### src/rtl/pipe_pkg.sv
// pipe_pkg: shared forwarding selects, hazard FSM states and register constants
package pipe_pkg;
   localparam logic [1:0] FWD_RF    = 2'b00;
   localparam logic [1:0] FWD_MEMWB = 2'b01;
   localparam logic [1:0] FWD_EXMEM = 2'b10;
   localparam int         REG_X0    = 0;
   typedef enum logic {ST_IDLE = 1'b0, ST_STALL = 1'b1} state_t;
endpackage

### src/rtl/hazard_forwarding_ctrl_fwd_select.sv
// fwd_select: single-operand bypass priority comparator (EX/MEM over MEM/WB over regfile)
module fwd_select
   import pipe_pkg::*;
#(
   parameter int REG_AW = 5
) (
   input  logic [REG_AW-1:0] rs,
   input  logic              used,
   input  logic [REG_AW-1:0] exmem_rd,
   input  logic              exmem_wb,
   input  logic [REG_AW-1:0] memwb_rd,
   input  logic              memwb_wb,
   output logic [1:0]        sel
);
   logic ex_hit;
   logic mem_hit;
   // x0 is hardwired zero, so a write to it must never be bypassed
   always_comb begin
      ex_hit  = exmem_wb && used && (exmem_rd != REG_AW'(REG_X0)) && (exmem_rd == rs);
      mem_hit = memwb_wb && used && (memwb_rd != REG_AW'(REG_X0)) && (memwb_rd == rs);
      sel     = ex_hit ? FWD_EXMEM : mem_hit ? FWD_MEMWB : FWD_RF;
   end
endmodule

### src/rtl/hazard_forwarding_ctrl.sv
// hazard_forwarding_ctrl: EX-stage bypass selects, load-use stall FSM and stall-cycle counter
module hazard_forwarding_ctrl
   import pipe_pkg::*;
#(
   parameter int REG_AW   = 5,
   parameter int NUM_SRC  = 2,
   parameter int LOAD_LAT = 1,
   parameter int CNT_W    = 16
) (
   input  logic                      clk,
   input  logic                      rst_n,
   input  logic [NUM_SRC*REG_AW-1:0] ifid_rs,
   input  logic [NUM_SRC-1:0]        ifid_rs_used,
   input  logic [NUM_SRC*REG_AW-1:0] idex_rs,
   input  logic [NUM_SRC-1:0]        idex_rs_used,
   input  logic [REG_AW-1:0]         idex_rd,
   input  logic                      idex_wb,
   input  logic                      idex_mem_read,
   input  logic [REG_AW-1:0]         exmem_rd,
   input  logic                      exmem_wb,
   input  logic [REG_AW-1:0]         memwb_rd,
   input  logic                      memwb_wb,
   input  logic                      flush,
   input  logic                      clr_stats,
   output logic [2*NUM_SRC-1:0]      fwd_sel,
   output logic                      pc_hold,
   output logic                      ifid_hold,
   output logic                      idex_bubble,
   output logic [CNT_W-1:0]          stall_count
);
   localparam int REM_W = $clog2(LOAD_LAT + 1);

   if (LOAD_LAT < 1 || LOAD_LAT > 8) begin : g_bad_load_lat
      $error("hazard_forwarding_ctrl: LOAD_LAT must be in 1..8");
   end

   for (genvar i = 0; i < NUM_SRC; i++) begin : g_fwd
      fwd_select #(.REG_AW(REG_AW)) u_fwd_select (
         .rs       (idex_rs[i*REG_AW +: REG_AW]),
         .used     (idex_rs_used[i]),
         .exmem_rd (exmem_rd),
         .exmem_wb (exmem_wb),
         .memwb_rd (memwb_rd),
         .memwb_wb (memwb_wb),
         .sel      (fwd_sel[2*i +: 2])
      );
   end

   state_t           state_q, state_d;
   logic [REM_W-1:0] rem_q, rem_d;
   logic [CNT_W-1:0] cnt_q, cnt_d;
   logic             src_match;
   logic             haz;
   logic             stall;

   // load-use hazard: a load in ID/EX whose destination feeds an IF/ID operand
   always_comb begin
      src_match = 1'b0;
      for (int i = 0; i < NUM_SRC; i++)
         src_match = src_match | (ifid_rs_used[i] && (ifid_rs[i*REG_AW +: REG_AW] == idex_rd));
      haz = idex_mem_read && idex_wb && (idex_rd != REG_AW'(REG_X0)) && src_match;
   end

   // stall sequencing: first stall cycle is the detection cycle, STALL covers the rest
   always_comb begin
      state_d = state_q;
      rem_d   = rem_q;
      stall   = (state_q == ST_IDLE) ? (haz && !flush) : !flush;
      if (flush) begin
         state_d = ST_IDLE;
         rem_d   = '0;
      end else if (state_q == ST_IDLE) begin
         if (haz && LOAD_LAT > 1) begin
            state_d = ST_STALL;
            rem_d   = REM_W'(LOAD_LAT - 1);
         end
      end else begin
         rem_d   = rem_q - REM_W'(1);
         state_d = (rem_q == REM_W'(1)) ? ST_IDLE : ST_STALL;
      end
      cnt_d = clr_stats ? '0 : (stall && cnt_q != '1) ? cnt_q + CNT_W'(1) : cnt_q;
   end

   // state, remaining-cycle and performance-counter registers
   always_ff @(posedge clk or negedge rst_n) begin
      if (!rst_n) begin
         state_q <= ST_IDLE;
         rem_q   <= '0;
         cnt_q   <= '0;
      end else begin
         state_q <= state_d;
         rem_q   <= rem_d;
         cnt_q   <= cnt_d;
      end
   end

   assign pc_hold     = stall && rst_n;
   assign ifid_hold   = stall && rst_n;
   assign idex_bubble = stall && rst_n;
   assign stall_count = cnt_q;
endmodule

### config.mk
export PLATFORM = asap7
export DESIGN_NAME = hazard_forwarding_ctrl
export DESIGN_NICKNAME = d
export VERILOG_FILES = /design/src/rtl/pipe_pkg.sv /design/src/rtl/hazard_forwarding_ctrl_fwd_select.sv /design/src/rtl/hazard_forwarding_ctrl.sv
export SDC_FILE = /design/constraint.sdc
export NUM_CORES = 1
export LEC_CHECK = 0
export BUFFER_PORTS_ARGS = -buffer_cell BUFx2_ASAP7_75t_R
export CAP_MARGIN = 10
export CORE_MARGIN = 1
export CORE_UTILIZATION = 54
export CORNER = BC
export CTS_CLUSTER_DIAMETER = 8
export DETAILED_ROUTE_END_ITERATION = 12
export PLACE_DENSITY = 0.89
export RECOVER_POWER = 50
export SLEW_MARGIN = 20
export SYNTH_ARGS = -nofsm -noshare
export SYNTH_HDL_FRONTEND = slang
export SYNTH_SLANG_ARGS = --single-unit
export TNS_END_PERCENT = 1
### constraint.sdc
# times in ps, capacitances in fF
create_clock -name clk -period 330 [get_ports clk]
set_input_delay 16.5 -clock clk [delete_from_list [all_inputs] [get_ports clk]]
set_output_delay 16.5 -clock clk [all_outputs]
set_load 2 [all_outputs]
==> results of run 1 <==
## what timing repair did
item | in CTS | in global routing
setup buffers | 0 | 0
hold endpoints to repair | 18 | 1
hold buffers | 1 | 1
## logic make-up after synthesis
group / count (synthesis) / share of synthesized area [%]
compound gates: 28 / 13.8
xor+xnor: 32 / 23.5
flops: 18 / 31.3
buf+inv: 31 / 7.68
simple gates: 54 / 23.6
other cells: 1 / 0.200
## worst paths after layout
kind | start | end | slack [ps] | cells past startpoint
min reg2reg | rem_q | state_q | 49 | 1
min | flush | rem_q | 2 | 3
max reg2reg | stall_count[0] | stall_count[13] | 74 | 6
max in group asynchronous | rst_n | stall_count[15] | 305 | 3
max | stall_count[0] | stall_count[13] | 74 | 6
min in group asynchronous | rst_n | stall_count[3] | 11 | 3
## metrics by stage
stage	hold slack (ps)	setup WS [ps]
floorplan	-0.403	98.8
detailed placement	24.8	82.9
global route	2.40	71.3
CTS	0.563	78.9
global placement	24.6	85.8
finish	2.00	74.0
## worst reg2reg max path, stage delays in order (launching register included)
cell and delay, ps:
DFFASRHQNx1 54, OR5x2 45, OR4x1 33, AND2x2 18
AO22x2 41, NAND2x1 29, AND3x2 23
## cell usage in the layout (no fill, tap or decap), types with 3 or more instances in the layout
master and count:
TIEHIx1 18, NAND2x1 7, AO21x1 12, NOR2x1 6
AND2x2 7, XNOR2x2 31, OR4x1 5, INVx1 24
AND3x1 8, AND4x1 10, BUFx2 74, DFFASRHQNx1 18
OA21x2 4, OA211x2 6, AND5x1 3
## routing by layer
layer / track usage [%] / up-vias
M1: - / 709
M2: 15.0 / 881
M3: 17.1 / 142
M4: 5.02 / 31
M5: 3.30 / 0
M6: 0 / 0
M7: 0 / -
## final cells by class
cell class | count | area (um2)
multi-input combinational | 114 | 13.3
fill | 196 | 10.6
sequential | 18 | 6.82
timing repair buffer | 71 | 5.18
tap | 46 | 1.34
inverter | 24 | 1.05
tie | 18 | 0.787
clock buffer | 3 | 0.219
## where the power goes
group	internal, mW	total, mW	leakage (nW)	switching, mW
logic	0.0321	0.0509	14.8	0.0188
clock network	0.0125	0.0363	0.130	0.0238
registers	0.0438	0.0438	1.78	0.0000406
## flip-flops by register name, indices dropped and copies added, names as in the netlist
register	count
stall_count	16
rem_q	1
state_q	1
==> run metrics, run 1 <==
min Tclk post-route=256 ps; post-synth cell types=27; Skew-Pair Late Insertion Delay=32 ps; NumNets Final=297; final hold vios=0; Max IR drop VDD=1.80 mV; crit path launch type=flop; H-tree depth reported by CTS=1; RSZ-0062 raised after global routing=false; register area share after synthesis=31.3%; Synth Instances=164; Async SR Flop Fraction=100%; M4 wire length=64 um; area share of the largest cell type after synthesis=31.3%; Starting Density=55.6%; setup TNS=0 ps; Slew HR=77.4%; Bufs on Longest Clock Path=2; Ant. Diodes=0; vias in the first global route=1,806; Core Region=39.2 um2; largest delay contributor family on the critical path=simple AND/OR/NAND/NOR gates; largest area contributor in the netlist=DFFASRHQNx1; gpl congestion=0.554; Die Ht=8.36 um; Slew @ Worst Pin=72.2 ps; maximum capacitance violations=0; average instance area after synthesis=0.133 um2; worst-path fanout max=22; Post-CTS Resized=0; total gr overflow=0; WL per Instance=1.54 um; first-pass GRT wire length=737 um; input/output buffers=69; power after layout=0.131 mW; placed cells=289; highest routed layer=M5; Ys Warns=1; Die Wd=8.36 um; Max Fclk=3910 MHz; Tcrit/Tclk final=77.6%; Post-DP Area=28.3 um2; Post-synth top cells=XNOR2x2 (31), INVx1 (24), DFFASRHQNx1 (18), AO21x1 (12), AND4x1 (10); CTS tree=done; CP bufs+invs=0; Tightest Hold Check Type=in -> reg; via count=1,763; clk slew on worst S/H paths=22 ps; Finish-stage setup viols=0; clk sinks=18; largest net degree at the start of global routing=23; Synth Register Bits=18; 1st-iter DRT viols=23; WP data required=349 ps; FP Rows=23; non-filler cells, final=294; Critical Path AT=275 ps; pwr dens=4570 nW/um2; number of remaining DRC errors=0; final WL=452 um; CP Capture Type=flop; CP Cell Sequence=OR5x2 > OR4x1 > AND2x2 > AO22x2 > NAND2x1 > AND3x2; final count of pins violating max slew=0; Final HPWL DP=404 um; leakage=16.8 nW; IO Pins=70; status=complete, no violations; CTS buffer count=3; fraction of layout cells with a size suffix above 1=52.0%; P&R area growth vs syn=31.4%; Design Area, Final=28.7 um2; crit-path max cell delay=54 ps; Cell Area, Synth=21.8 um2; gr usage total=8.21%; Final Core Density=73.1%; Worst Clk Skew=2.37 ps; cell with the most instances after synthesis=XNOR2x2; worst setup path category=reg -> reg; CTS Root Buffer Type=BUFx2; routed length on M2=142 um; Most used DFF post-synth=DFFASRHQNx1; 1st-pass router iterations=2; vias per cell=6.00; remaining antenna violation count=0; M3 Wirelength=220 um; Critical-path top delay cell=DFFASRHQNx1; area of the die=69.8 um2; ranking of synthesized cells by area=DFFASRHQNx1 (31%), XNOR2x2 (23%), AO21x1 (4.8%)
Power figures use the tool's default switching activity.
==> run 2: changes to the inputs <==
--- a/config.mk
+++ b/config.mk
@@ -8,11 +8,11 @@
 export BUFFER_PORTS_ARGS = -buffer_cell BUFx2_ASAP7_75t_R
 export CAP_MARGIN = 10
 export CORE_MARGIN = 1
-export CORE_UTILIZATION = 54
+export CORE_UTILIZATION = 50
 export CORNER = BC
 export CTS_CLUSTER_DIAMETER = 8
 export DETAILED_ROUTE_END_ITERATION = 12
-export PLACE_DENSITY = 0.89
+export PLACE_DENSITY = 0.83
 export RECOVER_POWER = 50
 export SLEW_MARGIN = 20
 export SYNTH_ARGS = -nofsm -noshare
==> constraint.sdc (replaced) <==
# times in ps, capacitances in fF
create_clock -name clk -period 260 [get_ports clk]
set_input_delay 13 -clock clk [delete_from_list [all_inputs] [get_ports clk]]
set_output_delay 13 -clock clk [all_outputs]
set_load 2 [all_outputs]
==> run metrics, run 2 (synthesis gave the netlist of run 1 again) <==
Ant. Diodes=0; leakage=17.8 nW; Worst Clk Skew=2.53 ps; vias in the first global route=1,853; final hold vios=0; final count of pins violating max slew=0; clock power share=35.3%; WP data required=281 ps; Setup WS post-layout=21.4 ps; number of remaining DRC errors=0; Slew @ Worst Pin=72.3 ps; Tightest Hold Check Type=in -> reg; Slew HR=77.4%; Max Fclk=4190 MHz; gr usage total=8.12%; clk slew on worst S/H paths=23 ps; input/output buffers=69; CTS Root Buffer Type=BUFx2; final WL=469 um; 1st-iter DRT viols=23; H-tree depth reported by CTS=1; FP Rows=24; Comb power frac=35.0%; Tcrit/Tclk final=91.8%; CTS tree=done; min Tclk post-route=239 ps; commonest non-fill, non-tap cells in the layout=BUFx2 (76), XNOR2x2 (31), INVx1 (24); Final HPWL DP=410 um; CP Cell Sequence=OR5x1 > OR4x1 > AND2x2 > AO22x2 > XNOR2x2 > AND2x2; largest net degree at the start of global routing=23; P&R area growth vs syn=35.1%; Critical-path top delay cell=DFFASRHQNx1; crit-path max cell delay=48 ps; fill count=237; leading cell type in the layout, fill and taps excluded=BUFx2; Die Ht=8.61 um; Bufs on Longest Clock Path=2; IO Pins=70; maximum capacitance violations=0; worst-path fanout max=22; total gr overflow=0; NumNets Final=304; Skew-Pair Late Insertion Delay=34 ps; CP Capture Type=flop; setup TNS=0 ps; via count=1,782; Final Core Density=69.7%; Max IR drop VDD=1.55 mV; WL per Instance=1.54 um; Core Region=42.3 um2; Largest register FFs=16; CTS buffer count=3; 1st-pass router iterations=2; fraction of layout cells with a size suffix above 1=53.5%; switching share of total power=30.7%; pre-CTS setup slack=25.4 ps; RSZ-0062 raised after global routing=false; sequential power share=29.7%; status=complete, no violations; pwr dens=6340 nW/um2; area of the die=74.1 um2; Critical Path AT=260 ps; Die Wd=8.61 um; first-pass GRT wire length=790 um; gpl congestion=0.531; Net Sw Power=0.0574 mW; vias per cell=5.86; Starting Density=51.5%; most frequent CP cell=AND2x2; clk sinks=18; Pint=0.130 mW; post-CTS setup repair buffer count=0; remaining antenna violation count=0; crit path launch type=flop; Finish-stage setup viols=0; worst setup path category=reg -> reg
-- run 2: cell count changes in the layout (fill, tap and decap cells not counted) --
| cell | delta |
|---|---|
| BUFx3 | +5 |
| BUFx2 | +2 |
| BUFx8 | +1 |
-- run 2: worst max-delay path: cells and delay by family, from the launching register on --
kind | cells | cell delay (ps)
XOR/XNOR | 1 | 29
AND/OR/NAND/NOR | 4 | 104
flip-flops | 1 | 48
AO/OA/AOI/OAI | 1 | 42
-- run 2: cell type report --
type                    count  area (um2)  area share, %
well taps                  48        1.40           4.75
inverters                  24        1.05           3.56
clock buffers               4       0.394           1.33
flip-flops and latches     18        6.82           23.1
tie cells                  18       0.787           2.67
multi-input cells         114        13.3           45.0
repair buffers             78        5.76           19.5
-- run 2: through the flow --
step	hold slack [ps]	instances	instance area [um2]	power, mW
after global routing	8.44	304	29.5	0.193
after floorplan	-3.90	181	22.6	0.0960
final	8.14	304	29.5	0.187
after CTS	8.08	304	29.5	0.188
after global placement	21.2	296	28.8	0.121
after detailed placement	21.5	296	28.8	0.122
-- run 2: what timing repair did --
action	CTS	global route
hold buffers	4	0
hold endpoints to repair	21	0
resized for setup	0	0
setup endpoints to repair	0	0
-- run 2: final timing paths --
| path | startpoint | endpoint | slack, ps | depth (start not counted) |
|---|---|---|---|---|
| worst max-delay path | stall_count[11] | stall_count[0] | 21 | 6 |
| worst min-delay path | flush | rem_q | 8 | 4 |
| worst max register to register | stall_count[11] | stall_count[0] | 21 | 6 |
| worst min register to register | stall_count[15] | stall_count[15] | 49 | 2 |
| max in group asynchronous | rst_n | stall_count[3] | 236 | 3 |
| min in group asynchronous | rst_n | stall_count[5] | 9 | 3 |
-- run 2: power by group through the flow --
stage	Combinational, mW	Clock [mW]	Sequential [mW]
after floorplan	0.0385	0	0.0576
after global placement	0.0634	0	0.0575
after detailed placement	0.0641	0	0.0575
after CTS	0.0656	0.0665	0.0556
after global routing	0.0682	0.0688	0.0556
final	0.0656	0.0660	0.0556
-- run 2: per-layer routing --
metal	wire, um	vias to the layer above	global-route usage, %
M1	-	724	-
M2	151	901	15.2
M3	229	127	16.4
M4	63	30	4.50
M5	25	0	3.51
M6	0	0	0
M7	0	-	0
==> run 3: changes to the inputs <==
--- a/config.mk
+++ b/config.mk
@@ -5,14 +5,15 @@
 export SDC_FILE = /design/constraint.sdc
 export NUM_CORES = 1
 export LEC_CHECK = 0
+export ABC_AREA = 1
 export BUFFER_PORTS_ARGS = -buffer_cell BUFx2_ASAP7_75t_R
 export CAP_MARGIN = 10
 export CORE_MARGIN = 1
-export CORE_UTILIZATION = 50
+export CORE_UTILIZATION = 54
 export CORNER = BC
 export CTS_CLUSTER_DIAMETER = 8
 export DETAILED_ROUTE_END_ITERATION = 12
-export PLACE_DENSITY = 0.83
+export PLACE_DENSITY = 0.84
 export RECOVER_POWER = 50
 export SLEW_MARGIN = 20
 export SYNTH_ARGS = -nofsm -noshare
==> run metrics, run 3 <==
fraction of layout cells with a size suffix above 1=43.4%; Bufs on Longest Clock Path=2; post-CTS setup repair buffer count=0; worst-path fanout max=11; Ant. Diodes=0; area of the die=93.3 um2; first-pass GRT wire length=910 um; Die Wd=9.66 um; leakage=22.8 nW; pre-CTS setup slack=31.8 ps; Ys Warns=1; Post-CTS Resized=0; busiest layer in global routing=M3; largest net degree at the start of global routing=19; gr usage total=7.63%; WP data required=281 ps; pwr dens=5870 nW/um2; RSZ-0062 raised after global routing=false; Setup WS post-layout=26.5 ps; Synth Instances=255; Starting Density=55.0%; Tcrit/Tclk final=89.8%; 1st-pass router iterations=3; CP Cell Sequence=NOR2x2 > NAND3x2 > NOR2x2 > NAND2x2 > NOR2x2 > NAND3x1 > AOI21x1 > NAND2x1 > NAND2x2; Critical Path AT=254 ps; average instance area after synthesis=0.124 um2; clk sinks=18; IO Pins=70; total gr overflow=0; Hold WS=5.11 ps; GR M3 Demand/Resource=16.4%; post-synth cell types=35; CTS tree=done; Design Area, Final=38.9 um2; Synth Register Bits=18; status=complete, no violations; CP Capture Type=flop; 1st-iter DRT viols=22; final count of pins violating max slew=0; Tightest Hold Check Type=in -> async; non-filler cells, final=399; Largest register FFs=16; gpl congestion=0.548; Max IR drop VDD=1.49 mV; setup TNS=0 ps; area share of the largest cell type after synthesis=21.5%; Skew-Pair Late Insertion Delay=34 ps; ranking of synthesized cells by area=DFFASRHQNx1 (22%), NAND2x1 (13%), NAND2x2 (9.7%); FP Rows=28; area fraction in compound gates after synthesis=9.39%; P&R area growth vs syn=22.6%; CTS buffer count=3; CTS Root Buffer Type=BUFx2; worst setup path category=reg -> reg; placed cells=391; commonest non-fill, non-tap cells in the layout=BUFx2 (76), NAND2x1 (47), INVx1 (32); Die Ht=9.66 um; CTS Hold Bufs=4; final hold vios=0; maximum capacitance violations=0; register area share after synthesis=21.5%; Max Fclk=4280 MHz; Post-DP Area=38.2 um2; Slew HR=72.2%; Slew @ Worst Pin=88.8 ps; Worst Clk Skew=2.68 ps; Async SR Flop Fraction=100%; WL per Instance=1.35 um; crit path launch type=flop; fill count=310; post-synthesis adder-cell area fraction=0%; final WL=540 um; Post-synth top cells=NAND2x1 (47), INVx1 (31), NOR2x1 (28), NAND2x2 (21), DFFASRHQNx1 (18); leading cell type in the layout, fill and taps excluded=BUFx2; simple-gate share of the synthesized area=47.4%; largest area contributor in the netlist=DFFASRHQNx1; remaining antenna violation count=0; most frequent CP cell=NOR2x2; vias in the first global route=2,315; cell with the most instances after synthesis=NAND2x1; via count=2,243; Critical-path top delay cell=DFFASRHQNx1; crit-path max cell delay=57 ps; Finish-stage setup viols=0; xor-xnor portion of the synthesized cell area=12.2%; H-tree depth reported by CTS=1; Core Region=57.6 um2; grt M2 use=14.5%; number of remaining DRC errors=0; clk slew on worst S/H paths=24 ps; Cell Area, Synth=31.7 um2; vias per cell=5.62; M4 GRT Util=3.04%; min Tclk post-route=233 ps; Final HPWL DP=483 um; input/output buffers=69; largest family of logic cells by synthesized area=simple AND/OR/NAND/NOR gates; Most used DFF post-synth=DFFASRHQNx1; NumNets Final=391
[run 3: cell types whose count changed in the layout (fill, tap and decap cells not counted), moves of 4 or more]
cell,previous run,this run
NOR2x2,0,4
NOR2x1,6,28
INVx2,0,5
AO21x1,12,2
NAND3x1,0,8
XOR2x2,1,12
OA211x2,6,1
OAI21x1,0,7
XNOR2x2,31,10
NAND2x1,7,47
AOI21x1,2,11
AND4x1,10,2
INVx1,24,32
NAND2x2,0,21
[run 3: cell type report]
class	instances	area, um2	area share [%]
clock buffers	4	0.394	1.01
inverters	38	1.84	4.73
multi-input cells	190	21.9	56.3
flip-flops and latches	18	6.82	17.6
well taps	56	1.63	4.20
tie cells	18	0.787	2.03
repair buffers	75	5.50	14.1
[run 3: cells by family (layout without fill, tap and decap cells)]
group | count (synthesis) | in the layout
other cells | 1 | 18
flops | 18 | 18
buf+inv | 46 | 117
compound gates | 26 | 26
xor+xnor | 24 | 24
simple gates | 140 | 140
[run 3: worst max-delay path: cells and delay by family, from the launching register on]
| family | cells | cell delay [ps] |
|---|---|---|
| compound gates | 1 | 42 |
| flops | 1 | 57 |
| simple gates | 8 | 117 |
[run 3: path summary, 6_finish.rpt]
| path | slack (ps) | start | to | depth (start not counted) |
|---|---|---|---|---|
| worst max-delay path | 27 | stall_count[1] | stall_count[5] | 9 |
| worst min-delay path | 5 | rst_n | rem_q | 3 |
| worst max register to register | 27 | stall_count[1] | stall_count[5] | 9 |
| worst min register to register | 44 | stall_count[15] | stall_count[15] | 1 |
| max in group asynchronous | 238 | rst_n | stall_count[6] | 3 |
| min in group clk | 8 | clr_stats | stall_count[11] | 3 |
[run 3: report_power, final]
part           internal (mW)  total, mW  switching (mW)
clock network         0.0329     0.0666          0.0336
logic                 0.0474     0.0979          0.0506
registers             0.0608     0.0637         0.00298
[run 3: through the flow]
stage	util, %	total power [mW]
after floorplan	-	0.134
after global placement	66.3	0.162
after detailed placement	66.3	0.163
after CTS	67.5	0.229
after global routing	67.5	0.236
final	67.5	0.228
[run 3: layer usage]
layer	routed length (um)	vias up
M7	0	-
M6	0	0
M5	32	0
M4	55	37
M3	276	117
M2	175	1145
M1	-	944
